--- config.mk ---
export PLATFORM = ihp-sg13g2
export DESIGN_NAME = wb_queue
export DESIGN_NICKNAME = d
export VERILOG_FILES = /design/src/rtl/wb_queue_pkg.sv /design/src/rtl/wb_queue_batch_select.sv /design/src/rtl/wb_queue.sv
export SDC_FILE = /design/constraint.sdc
export NUM_CORES = 1
export LEC_CHECK = 0
export BUFFER_PORTS_ARGS = -buffer_cell sg13g2_buf_4
export CAP_MARGIN = 20
export CELL_PAD_IN_SITES_DETAIL_PLACEMENT = 2
export CELL_PAD_IN_SITES_GLOBAL_PLACEMENT = 2
export CORE_MARGIN = 17
export CORE_UTILIZATION = 41
export CTS_CLUSTER_DIAMETER = 80
export DETAILED_ROUTE_END_ITERATION = 6
export GPL_TIMING_DRIVEN = 0
export PLACE_DENSITY = 0.85
export SLEW_MARGIN = 20
export SYNTH_ARGS = -nofsm -noshare
export SYNTH_HDL_FRONTEND = slang
export SYNTH_SLANG_ARGS = --single-unit
--- constraint.sdc ---
create_clock -name clk -period 1.9 [get_ports clk]
set_clock_uncertainty 0.2 [all_clocks]
set_input_delay 0 -clock clk [delete_from_list [all_inputs] [get_ports clk]]
set_output_delay 0 -clock clk [all_outputs]
set_load 0.01 [all_outputs]
--- src/rtl/wb_queue_pkg.sv ---
// Shared types and helpers for the writeback queue: write size encoding,
// the stored queue entry, and slot-position normalisation.
package wb_queue_pkg;

  localparam int unsigned WB_XLEN = 64;
  localparam int unsigned WB_XWDT = 6;

  typedef enum logic [1:0] {
    WS_BYTE = 2'b00,
    WS_HALF = 2'b01,
    WS_WORD = 2'b10,
    WS_FULL = 2'b11
  } wsize_t;

  typedef struct packed {
    logic [WB_XWDT-1:0] dst;
    logic [WB_XLEN-1:0] data;
    wsize_t             size;
    logic [2:0]         pos;
  } wb_entry_t;

  // Keep only the slot bits that are meaningful for the given write size.
  function automatic logic [2:0] norm_pos(wsize_t size, logic [2:0] pos);
    logic [2:0] res;
    case (size)
      WS_BYTE: res = pos;
      WS_HALF: res = {1'b0, pos[1:0]};
      WS_WORD: res = {2'b00, pos[0]};
      default: res = 3'd0;
    endcase
    return res;
  endfunction

endpackage

--- src/rtl/wb_queue_batch_select.sv ---
// Combinational batch selection over the head window of the queue.
// A lane is taken only if every earlier lane was taken and its destination
// differs from all earlier lanes, so order is never violated.
module wb_batch_select
  import wb_queue_pkg::*;
#(
  parameter int unsigned XWDT = 6,
  parameter int unsigned PA   = 3,
  parameter int unsigned CW   = 4
) (
  input  logic [CW-1:0]          count_i,
  input  logic                   hold_i,
  input  logic [PA-1:0][XWDT-1:0] win_reg_i,
  output logic [PA-1:0]          sel_o,
  output logic [CW-1:0]          bsize_o
);

  logic go;
  logic ok;

  // Walk lanes in order; the first failing lane ends the batch.
  always_comb begin
    sel_o   = '0;
    bsize_o = '0;
    ok      = 1'b0;
    go      = (count_i != '0) && !hold_i;
    for (int k = 0; k < int'(PA); k++) begin
      ok = go && (CW'(k) < count_i);
      for (int j = 0; j < k; j++) begin
        if (win_reg_i[j] == win_reg_i[k]) ok = 1'b0;
      end
      sel_o[k] = ok;
      go       = ok;
      if (ok) bsize_o = bsize_o + 1'b1;
    end
  end

endmodule

--- src/rtl/wb_queue.sv ---
// Writeback queue feeding the register file parallel write lanes.
// Buffers up to DEPTH results and drains a conflict-free batch per cycle.
// Optional pending-write scoreboard output enabled by WB_SCOREBOARD_EN.
module wb_queue
  import wb_queue_pkg::*;
#(
  parameter int unsigned XLEN           = 64,
  parameter int unsigned XWDT           = 6,
  parameter int unsigned XN             = 64,
  parameter int unsigned PARALLELACCESS = 3,
  parameter int unsigned DEPTH          = 8
) (
  input  logic                           clk,
  input  logic                           rst_n,
  input  logic                           in_valid,
  output logic                           in_ready,
  input  logic [XWDT-1:0]                in_reg,
  input  logic [XLEN-1:0]                in_data,
  input  logic [1:0]                     in_size,
  input  logic [2:0]                     in_pos,
  input  logic                           hold,
  output logic [PARALLELACCESS*XWDT-1:0] rwrites,
  output logic [PARALLELACCESS*XLEN-1:0] rins,
  output logic [PARALLELACCESS*2-1:0]    rwsizes,
  output logic [PARALLELACCESS*3-1:0]    rwposs,
  output logic                           we,
  output logic [$clog2(DEPTH):0]         count
`ifdef WB_SCOREBOARD_EN
  ,
  output logic [XN-1:0]                  pend
`endif
);

  localparam int unsigned AW = $clog2(DEPTH);
  localparam int unsigned CW = AW + 1;
  localparam int unsigned PA = PARALLELACCESS;

  wb_entry_t          mem_q [DEPTH];
  logic [AW-1:0]      head_q, tail_q;
  logic [CW-1:0]      count_q, count_d;
  logic               we_q;
  logic [PA-1:0][XWDT-1:0] lane_reg_q, lane_reg_d;
  logic [PA-1:0][XLEN-1:0] lane_data_q, lane_data_d;
  logic [PA-1:0][1:0]      lane_size_q, lane_size_d;
  logic [PA-1:0][2:0]      lane_pos_q, lane_pos_d;

  wb_entry_t               win [PA];
  logic [PA-1:0][XWDT-1:0] win_reg;
  logic [PA-1:0]           sel;
  logic [CW-1:0]           bsize;
  logic                    enq;
  wb_entry_t               new_entry;

  assign in_ready = (count_q < CW'(DEPTH));
  assign enq      = in_valid && in_ready;
  assign count    = count_q;
  assign we       = we_q;
  assign rwrites  = lane_reg_q;
  assign rins     = lane_data_q;
  assign rwsizes  = lane_size_q;
  assign rwposs   = lane_pos_q;

  // Normalise the slot position on the way in; data is stored untouched.
  always_comb begin
    new_entry.dst  = in_reg;
    new_entry.data = in_data;
    new_entry.size = wsize_t'(in_size);
    new_entry.pos  = norm_pos(wsize_t'(in_size), in_pos);
  end

  // Head window (wraps modulo DEPTH) and next lane contents; unused lanes copy lane 0.
  always_comb begin
    for (int k = 0; k < int'(PA); k++) begin
      win[k]     = mem_q[head_q + AW'(k)];
      win_reg[k] = win[k].dst;
    end
    for (int k = 0; k < int'(PA); k++) begin
      lane_reg_d[k]  = sel[k] ? win[k].dst  : win[0].dst;
      lane_data_d[k] = sel[k] ? win[k].data : win[0].data;
      lane_size_d[k] = sel[k] ? win[k].size : win[0].size;
      lane_pos_d[k]  = sel[k] ? win[k].pos  : win[0].pos;
    end
  end

  wb_batch_select #(
    .XWDT (XWDT),
    .PA   (PA),
    .CW   (CW)
  ) u_batch_select (
    .count_i   (count_q),
    .hold_i    (hold),
    .win_reg_i (win_reg),
    .sel_o     (sel),
    .bsize_o   (bsize)
  );

  assign count_d = count_q + CW'(enq) - bsize;

  // Queue storage; contents are don't-care outside the occupied window.
  always_ff @(posedge clk) begin
    if (enq) mem_q[tail_q] <= new_entry;
  end

  // Queue pointers, occupancy and the registered output lanes.
  always_ff @(posedge clk or negedge rst_n) begin
    if (!rst_n) begin
      head_q      <= '0;
      tail_q      <= '0;
      count_q     <= '0;
      we_q        <= 1'b0;
      lane_reg_q  <= '0;
      lane_data_q <= '0;
      lane_size_q <= '0;
      lane_pos_q  <= '0;
    end else begin
      head_q  <= head_q + AW'(bsize);
      count_q <= count_d;
      we_q    <= (bsize != '0);
      if (enq) tail_q <= tail_q + 1'b1;
      if (bsize != '0) begin
        lane_reg_q  <= lane_reg_d;
        lane_data_q <= lane_data_d;
        lane_size_q <= lane_size_d;
        lane_pos_q  <= lane_pos_d;
      end
    end
  end

`ifdef WB_SCOREBOARD_EN
  logic [XN-1:0] pend_q, pend_d;
  logic [AW-1:0] off;

  // Everything queued now is either still queued or on a live lane after the
  // edge, so the next scoreboard is the current queue plus the new entry.
  always_comb begin
    pend_d = '0;
    off    = '0;
    for (int i = 0; i < int'(DEPTH); i++) begin
      off = AW'(i) - head_q;
      if (CW'(off) < count_q) pend_d[mem_q[i].dst] = 1'b1;
    end
    if (enq) pend_d[in_reg] = 1'b1;
  end

  // Scoreboard register, updated on the same edge as the queue.
  always_ff @(posedge clk or negedge rst_n) begin
    if (!rst_n) pend_q <= '0;
    else        pend_q <= pend_d;
  end

  assign pend = pend_q;
`endif

endmodule
==> results of run 1 <==
timing repair:
action,in CTS,in global routing
setup buffers,151,92
hold buffers,118,4
pin swaps,167,130
gates resized for setup,1054,235
setup endpoints to repair,771,675
endpoints found under the hold margin,613,13
worst max path at each step:
stage / slack, ns / from / end / cells past startpoint
finish: -1.12 / head_q[0] / rins[185] / 18
global route: -1.17 / head_q[0] / rins[185] / 18
CTS: -0.87 / head_q[0] / rins[113] / 17
detailed placement: -2.51 / head_q[2] / rins[113] / 19
global placement: -0.91 / count[0] / rwposs[0] / 9
floorplan: -0.15 / head_q[0] / count[1] / 14
layer usage:
layer	part of all wire, %	vias to the layer above
Metal4	11	136
Metal5	0.42	-
Metal1	-	17600
Metal2	48	23300
Metal3	40	3435
critical path, delay by kind of cell (launching register included):
kind	cells	cell delay [ns]
AND/OR/NAND/NOR	2	0.28
AO/OA/AOI/OAI	3	0.47
buffers and inverters	10	1.03
multiplexers	2	0.46
flip-flops	1	0.23
XOR/XNOR	1	0.18
cell usage in the layout, fill, tap and decap left out, types with 164 or more instances in the layout:
cell	count
dfrbpq_1	833
o21ai_1	324
nand2_1	310
buf_16	345
buf_1	390
mux2_1	683
buf_8	164
tiehi	600
nand2b_1	211
buf_4	320
mux4_1	366
state kept, by name, indices dropped and copies added (netlist names):
register and flops:
rins 192, rwposs 9, count 4, mem_q 600
we 1, rwrites 18, head_q 3, tail_q 3
rwsizes 6
kinds of logic (layout without fill, tap and decap cells):
logic type	count (synthesis)	count (layout)	share of synthesized area, %
mux	1056	1056	31.0
other cells	1	601	0.00851
xor+xnor	32	32	0.545
buf+inv	451	1534	5.14
simple gates	874	874	9.95
compound gates	487	487	5.27
flops	836	836	48.0
metrics by stage:
| stage | util, % | instances | instance area (sq um) | setup TNS, ns | hold slack (ns) |
|---|---|---|---|---|---|
| floorplan | - | 4336 | 89900 | -15.91 | -0.103 |
| global placement | 45.2 | 4574 | 93400 | -325.48 | 0.0268 |
| detailed placement | 46.4 | 4917 | 95900 | -649.06 | 0.0295 |
| CTS | 55.6 | 5361 | 115000 | -115.23 | 0.0000303 |
| global route | 56.7 | 5420 | 117000 | -219.91 | -0.0571 |
| finish | 56.7 | 5420 | 117000 | -184.73 | 0.0739 |
layout make-up:
class	count	area (sq um)	share of cell area, %
buffer	407	6000	5.13
tie	600	4350	3.72
clock inverter	19	125	0.107
multi-input combinational	2449	41100	35.1
sequential	836	41000	35.0
inverter	14	92.5	0.0790
clock buffer	184	8280	7.07
antenna	1	5.44	0.00465
timing repair buffer	910	16200	13.8
cell usage after synthesis:
cell type / n / area share [%]
dfrbpq_1: 836 / 48
mux2_1: 689 / 15
nand2_1: 391 / 3.3
mux4_1: 366 / 16
o21ai_1: 324 / 3.4
buf_1: 287 / 2.4
nand2b_1: 211 / 2.2
a21oi_1: 145 / 1.5
nor3_1: 75 / 0.80
buf_2: 72 / 0.77
and4_1: 69 / 1.2
nor4_2: 69 / 1.8
buf_8: 38 / 1.1
buf_4: 37 / 0.63
nor2_1: 18 / 0.15
xnor2_1: 17 / 0.29
xor2_1: 15 / 0.26
inv_1: 14 / 0.089
and2_1: 11 / 0.12
nor2b_1: 8 / 0.085
a21oi_2: 7 / 0.12
nand3_1: 7 / 0.074
a22oi_1: 5 / 0.064
a21o_1: 4 / 0.060
nand3b_1: 4 / 0.060
buf_16: 3 / 0.16
nor4_1: 3 / 0.038
or2_1: 3 / 0.032
a221oi_1: 2 / 0.034
nand4_1: 2 / 0.026
nor3_2: 2 / 0.038
mux2_2: 1 / 0.023
nand2b_2: 1 / 0.017
tiehi: 1 / 0.0085
==> results.md, run 1 <==
- CTS Sinks: 836
- CTS tree: done
- DRT antenna net count: 0
- Status: finished with violations
- Fin crit period: 3.02 ns
- Die height: 490 um
- Layout area overhead: 37.3%
- I/O pin cnt: 310
- Starting DRT DRC Count: 4895
- Die X: 490 um
- Core ar.: 0.207 sq mm
- Post-synthesis cell area: 0.0852 sq mm
- Fillers: 10700
- Gr ovfl total: 0
- HPWL after DPL: 213000 um
- Wl on Metal2: 177000 um
- Setup violators final: 626
- Max-cap violations: 0
- Critical Path Start Type: flip-flop
- H-tree depth: 5
- Synth unique cells: 34
- Total track usage: 17.4%
- Tcrit/Tclk final: 159%
- Worst min-delay path startpoint: in_data[54]
- Die Footprint: 0.240 sq mm
- # DRC: 0
- Worst slew pin tran: 0.528 ns
- Register bit total from synthesis: 836
- Placement Setup Slack: -2.51 ns
- NumNets Final: 5459
- Metal2 Resource Use GR: 42.3%
- DRT Pass-1 Iters: 5
- Pins over their fanout limit: 1
- Largest net degree at the start of global routing: 17
- Sequential area share after synthesis: 48.0%
- CP peak stage delay: 0.27 ns
- Synth warn: 1
- Most frequent CP cell: buf_16
- Cell Rows: 120
- DR WL Metal3: 146000 um
- Placer Congestion: 0.501
- First-pass GRT wire length: 454000 um
- Slew HR: 78.9%
- R2R Path End: rins[185]
- Worst-Skew Late Latency: 0.43 ns
- WHS Path Cells: 3
- Final Hold Vio Count: 0
- Cell depth of the worst flop-to-flop path: 18
- GRT Max-Usage Layer: Metal2
- Reg-to-reg setup timing slack: -1.12 ns
- Ratio of cells with drive above 1 in the final layout: 24.3%
- Failing checks: fanout limit, setup timing
- Initial antenna violation count: 3
- Slowest CP cell: mux4_1
- Clk root buf: buf_16
- Critical path data arrival time: 3.08 ns
- CTS Buffer Depth: 4
- GR Util Metal4: 3.49%
- Mean post-synth cell area: 22.8 sq um
- Total CTS buffers: 162
- Hold Path Class: in -> reg
- Number of port buffers: 238
- Req. time, crit path: 1.97 ns
- Final wirelength: 366000 um
- Detail Route Metal4 WL: 42100 um
- Max Fclk: 332 MHz
- Vias per cell: 8.20
- Slew Viols, Final: 0
- Crit Path Class: reg -> reg
- PnR worst setup slack: -1.12 ns
- Vias in the first global route: 42500
- Grt Metal3 use: 25.6%
- WHS Endpoint: mem_q[4][59]
- Tap Cells: 0
- RR Startpoint: head_q[0]
- Synth Instances: 3737
- Initial Util: 41.3%
- RSZ-0062 raised after global routing: yes
- Crit path cell chain: buf_16 > buf_16 > buf_16 > mux2_1 > buf_1 > mux4_1 > xor2_1 > nor3_2 > a221oi_1 > buf_2 > buf_16 > buf_16 > buf_1 > buf_16 > buf_16 > a21oi_1 > nor4_2 > o21ai_1
- Vias: 44400
- Reg clk slew, reported paths: 0.03 ns
- Wirelength per Cell: 67.6 um
- Max FO, Critical Path: 8
- Setup crit end kind: flip-flop
Power of run 1 is not shown: default switching activity piles up to over one toggle a cycle in this logic, so the estimate is an artifact.
==> run 2, diff against run 1 <==
--- a/config.mk
+++ b/config.mk
@@ -10,11 +10,12 @@
 export CELL_PAD_IN_SITES_DETAIL_PLACEMENT = 2
 export CELL_PAD_IN_SITES_GLOBAL_PLACEMENT = 2
 export CORE_MARGIN = 17
-export CORE_UTILIZATION = 41
+export CORE_UTILIZATION = 42
+export CTS_BUF_LIST = sg13g2_buf_8
 export CTS_CLUSTER_DIAMETER = 80
 export DETAILED_ROUTE_END_ITERATION = 6
 export GPL_TIMING_DRIVEN = 0
-export PLACE_DENSITY = 0.85
+export PLACE_DENSITY = 0.87
 export SLEW_MARGIN = 20
 export SYNTH_ARGS = -nofsm -noshare
 export SYNTH_HDL_FRONTEND = slang
==> results.md, run 2 (synthesis gave the netlist of run 1 again) <==
- CP peak stage delay: 0.28 ns (about the same)
- CTS tree: done
- Total CTS buffers: 163 (+0.62%)
- Status: finished with violations
- HPWL after DPL: 213000 um (+0.32%)
- Detail Route Metal4 WL: 39000 um (-7.4%)
- Layout area overhead: 31.6%
- RSZ-0062 raised after global routing: yes
- CTS Sinks: 836 (unchanged)
- Tcrit/Tclk final: 160% (+1.1 points)
- Max Fclk: 329 MHz (-0.66%)
- Setup crit end kind: flip-flop
- PnR worst setup slack: -1.14 ns (-0.0201 ns)
- I/O pin cnt: 310 (unchanged)
- Final wirelength: 355000 um (-3.2%)
- Wl on Metal2: 172000 um (-2.9%)
- Die height: 485 um (-1.1%)
- Max-cap violations: 0 (unchanged)
- DRT antenna net count: 0 (unchanged)
- First-pass GRT wire length: 432000 um (-4.7%)
- Wirelength per Cell: 65.3 um (-3.4%)
- Worst-Skew Late Latency: 0.49 ns (+0.06 ns)
- # DRC: 0 (unchanged)
- Vias in the first global route: 41400 (-2.5%)
- DR WL Metal3: 142000 um (-2.3%)
- Critical path data arrival time: 3.18 ns (+0.10 ns)
- Slowest CP cell: mux4_1
- Top routing layer used: Metal5
- Failing checks: fanout limit, setup timing
- Largest Register: mem_q
- TNS Setup: -162.17 ns (+22.56 ns)
- Tap Cells: 0 (unchanged)
- Placer Congestion: 0.491 (-2.1%)
- Commonest cells after routing, fill and taps aside: dfrbpq_1, mux2_1, tiehi
- H-tree depth: 5 (unchanged)
- Total track usage: 16.9% (-0.49 points)
- Cell depth of the worst flop-to-flop path: 18 (unchanged)
- Placement Setup Slack: -2.69 ns (-0.178 ns)
- WHS Path Cells: 3 (unchanged)
- Hold Path Class: in -> reg
- Setup violators final: 371 (-41%)
- Vias: 43900 (-1.2%)
- Fin util: 55.8% (-0.81 points)
- Ratio of cells with drive above 1 in the final layout: 23.2% (-1.1 points)
- Slew HR: 76.5% (-2.4 points)
- Crit Path Class: reg -> reg
- Worst slew pin tran: 0.590 ns (+0.0613 ns)
- Max FFs per register: 600 (unchanged)
- Gr ovfl total: 0 (unchanged)
- Critical Path Start Type: flip-flop
- Clk root buf: buf_8
- NumNets Final: 5471 (+0.22%)
- Crit path cell chain: buf_2 > buf_4 > buf_4 > mux4_1 > a21oi_2 > buf_1 > xnor2_1 > nor2_2 > a221oi_1 > buf_2 > buf_16 > buf_16 > buf_16 > buf_16 > buf_16 > a21oi_2 > nor4_2 > o21ai_1
- Cell Rows: 118 (-1.7%)
- Fillers: 10800 (+0.43%)
- Req. time, crit path: 2.04 ns (+0.07 ns)
- Slew Viols, Final: 0 (unchanged)
- Final Hold Vio Count: 0 (unchanged)
- Die X: 485 um (-1.1%)
- Die Footprint: 0.235 sq mm (-2.2%)
- Initial Util: 42.4% (+1.2 points)
- Starting DRT DRC Count: 4960 (+1.3%)
- Largest net degree at the start of global routing: 17 (unchanged)
- Reg clk slew, reported paths: 0.04 ns (about the same)
- Initial antenna violation count: 2 (-1)
- Pins over their fanout limit: 2 (+1)
- Max FO, Critical Path: 8 (unchanged)
- DRT Pass-1 Iters: 5 (unchanged)
- Fin crit period: 3.04 ns (+0.0201 ns)
- Most frequent CP cell: buf_16
- CTS Buffer Depth: 4 (unchanged)
- Vias per cell: 8.08 (-1.4%)
- Commonest non-fill, non-tap cell in the layout: dfrbpq_1
- Core ar.: 0.201 sq mm (-2.8%)
- Number of port buffers: 238 (unchanged)
==> run 2: cell types whose count changed in the layout (fill, tap and decap cells not counted), moves of 17 or more <==
| cell | previous run | this run |
|---|---|---|
| buf_16 | 345 | 134 |
| dlygate4sd3_1 | 122 | 160 |
| buf_2 | 160 | 140 |
| buf_1 | 390 | 407 |
| buf_8 | 164 | 335 |
| nor3_1 | 26 | 70 |
| nor3_2 | 51 | 7 |
==> run 2: path summary, 6_finish.rpt <==
| path | startpoint | slack [ns] | to |
|---|---|---|---|
| max | head_q[1] | -1.14 | rwposs[6] |
| max reg2reg | head_q[1] | -1.14 | rwposs[6] |
| min in group asynchronous | rst_n | 0.42 | rins[3] |
| min | in_data[56] | 0.07 | mem_q[0][61] |
| min reg2reg | rins[88] | 0.09 | rins[88] |
| max in group asynchronous | rst_n | 0.14 | rins[50] |
==> run 2: worst max-delay path, delay by kind of cell, from the launching register on <==
family,cells,cell delay [ns]
flip-flops,1,0.20
AO/OA/AOI/OAI,4,0.61
XOR/XNOR,1,0.15
AND/OR/NAND/NOR,2,0.30
multiplexers,1,0.28
buffers and inverters,10,1.14
==> run 2: metrics by stage <==
| step | instances | area, sq um | hold slack, ns |
|---|---|---|---|
| 2_1_floorplan | 4336 | 89900 | -0.103 |
| 3_3_place_gp | 4574 | 93400 | 0.0267 |
| 3_5_place_dp | 4915 | 95900 | 0.0306 |
| 4_1_cts | 5338 | 108000 | 0.000373 |
| 5_1_grt | 5431 | 112000 | -0.00860 |
| 6_report | 5432 | 112000 | 0.0691 |
==> run 2: routing by layer <==
metal / global-route usage (%) / vias to the layer above
Metal5: 0.0544 / -
Metal4: 2.67 / 103
Metal2: 41.0 / 23000
Metal3: 25.6 / 3231
Metal1: - / 17600
==> run 2: repair_timing <==
item / in CTS / in global routing
endpoints found under the hold margin: 623 / 15
setup buffers: 76 / 114
endpoints found under the setup margin: 769 / 760
pin swaps: 89 / 123
resized for setup: 657 / 486
hold buffers: 155 / 5
cloned: 0 / 0
==> run 2: cell type report <==
class	instances	area [sq um]	area share [%]
clock buffer	184	4340	3.87
antenna	2	10.9	0.00971
tie	600	4350	3.88
timing repair buffer	916	15500	13.8
clock inverter	19	176	0.157
multi-input combinational	2449	40900	36.4
inverter	14	87.1	0.0777
sequential	836	41000	36.5
buffer	412	5900	5.26
Power of run 2 is left out for the same reason.
==> run 3, diff against run 2 <==
--- a/config.mk
+++ b/config.mk
@@ -15,8 +15,10 @@
 export CTS_CLUSTER_DIAMETER = 80
 export DETAILED_ROUTE_END_ITERATION = 6
 export GPL_TIMING_DRIVEN = 0
+export MAX_ROUTING_LAYER = Metal4
 export PLACE_DENSITY = 0.87
 export SLEW_MARGIN = 20
 export SYNTH_ARGS = -nofsm -noshare
 export SYNTH_HDL_FRONTEND = slang
 export SYNTH_SLANG_ARGS = --single-unit
+export TNS_END_PERCENT = 5
==> results.md, run 3 (synthesis gave the netlist of run 1 again) <==
- Status: finished with violations
- Failing checks: fanout limit, setup timing
- Max FFs per register: 600 (unchanged)
- Final Hold Vio Count: 0 (unchanged)
- Crit path cell chain: buf_16 > buf_16 > buf_16 > mux2_1 > mux4_1 > a21oi_2 > buf_2 > xnor2_1 > nor4_2 > buf_2 > a21oi_2 > buf_8 > buf_1 > buf_8 > buf_8 > buf_4 > buf_8 > nand2_1 > o21ai_1 > o21ai_1
- Cell Rows: 118 (unchanged)
- Slew Viols, Final: 0 (unchanged)
- GRT Max-Usage Layer: Metal2
- RSZ-0062 raised after global routing: yes
- FF+latch area: 0.0410 sq mm (about the same)
- Number of port buffers: 238 (unchanged)
- Wirelength per Cell: 62.6 um (-4.2%)
- TNS Setup: -149.32 ns (+12.85 ns)
- Total CTS buffers: 126 (-23%)
- Fillers: 10900 (+1.6%)
- Setup violators final: 283 (-24%)
- Core ar.: 0.201 sq mm (unchanged)
- Placer Congestion: 0.609 (+24%)
- Critical path data arrival time: 3.06 ns (-0.12 ns)
- Post-DP Area: 0.0956 sq mm (-0.23%)
- Worst slew pin tran: 0.552 ns (-0.0376 ns)
- Critical Path Start Type: flip-flop
- Grt Metal3 use: 25.6% (about the same)
- Initial antenna violation count: 3 (+1)
- Gr ovfl total: 0 (unchanged)
- CP peak stage delay: 0.23 ns (-0.05 ns)
- Metal2 Resource Use GR: 39.3% (-1.7 points)
- NumNets Final: 5319 (-2.8%)
- Vias per cell: 7.90 (-2.3%)
- Tcrit/Tclk final: 157% (-3.1 points)
- Most frequent CP cell: buf_8
- Fin util: 54.1% (-1.7 points)
- CTS Sinks: 836 (unchanged)
- Vias in the first global route: 41300 (-0.31%)
- Setup crit end kind: flip-flop
- DRT Pass-1 Iters: 5 (unchanged)
- CTS Buffer Depth: 3 (-1)
- Vias: 41600 (-5.3%)
- HPWL after DPL: 215000 um (+1.0%)
- Worst-Skew Late Latency: 0.45 ns (-0.04 ns)
- Final wirelength: 329000 um (-7.1%)
- Largest net degree at the start of global routing: 17 (unchanged)
- Reg clk slew, reported paths: 0.04 ns (about the same)
- Placement Setup Slack: -2.57 ns (+0.117 ns)
- Max Fclk: 336 MHz (+2.0%)
- Starting DRT DRC Count: 3873 (-22%)
- Slew HR: 78.0% (+1.5 points)
- Pins over their fanout limit: 2 (unchanged)
- Commonest non-fill, non-tap cell in the layout: dfrbpq_1
- Tap Cells: 0 (unchanged)
- GR Util Metal4: 2.26% (-0.41 points)
- Initial Util: 42.4% (unchanged)
- DRT antenna net count: 0 (unchanged)
- Max FO, Critical Path: 8 (unchanged)
- Layout area overhead: 27.5%
- Ratio of cells with drive above 1 in the final layout: 22.5% (-0.72 points)
- Die X: 485 um (unchanged)
- Req. time, crit path: 1.99 ns (-0.05 ns)
- CTS tree: done
- Die Footprint: 0.235 sq mm (unchanged)
- I/O pin cnt: 310 (unchanged)
- Die height: 485 um (unchanged)
- # DRC: 0 (unchanged)
- Area of the multi-input gates: 0.0409 sq mm (about the same)
- Fin crit period: 2.98 ns (-0.0595 ns)
- Commonest cells after routing, fill and taps aside: dfrbpq_1, mux2_1, tiehi
- Largest Register: mem_q
- Crit Path Class: reg -> reg
- Max-cap violations: 0 (unchanged)
- H-tree depth: 4 (-1)
- Clk root buf: buf_8
- PnR worst setup slack: -1.08 ns (+0.0595 ns)
- Slowest CP cell: dfrbpq_2
- First-pass GRT wire length: 422000 um (-2.4%)
- Total track usage: 22.6% (+5.7 points)
- Hold Path Class: in -> async
- Post-route cell area: 0.109 sq mm (-3.1%)
-- run 3: layer usage --
metal	share of wire, %	routed length [um]
Metal2	49	160000
Metal3	42	139000
Metal4	9.2	30400
Metal5	0	0
-- run 3: critical path: cells and delay by family, from the launching register on --
kind | cells | cell delay (ns)
compound gates | 4 | 0.57
buf+inv | 11 | 1.12
mux | 2 | 0.37
xor+xnor | 1 | 0.10
flops | 1 | 0.23
simple gates | 2 | 0.21
-- run 3: path summary, 6_finish.rpt --
path                            slack (ns)  cells past startpoint         from            to
min in group clk                      0.06                      3  in_data[21]  mem_q[5][26]
worst min register to register        0.08                      2    rins[173]     rins[173]
worst max-delay path                 -1.08                     20    head_q[0]      rins[75]
max in group asynchronous            -0.04                      7        rst_n     rins[186]
worst min-delay path                  0.04                      2        rst_n     rins[177]
worst max register to register       -1.08                     20    head_q[0]      rins[75]
-- run 3: final cells by class --
type,count,area share [%]
antenna,6,0.0300
clock buffer,133,2.89
inverter,14,0.0818
timing repair buffer,783,12.1
clock inverter,13,0.0868
sequential,836,37.7
buffer,430,5.51
multi-input combinational,2449,37.6
tie,600,4.01
-- run 3: what timing repair did --
item	CTS	global route
gates cloned	0	0
endpoints found under the setup margin	769	729
pin swaps	87	141
setup buffers	108	36
hold endpoints to repair	613	11
hold buffers	95	8
resized for setup	628	527
-- run 3: stage by stage --
stage	hold slack, ns	std cells
final	0.0429	5264
after global routing	-0.0219	5261
after CTS	0.000595	5260
after detailed placement	0.0353	4915
after global placement	0.0406	4574
after floorplan	-0.103	4336
Power of run 3 is left out for the same reason.
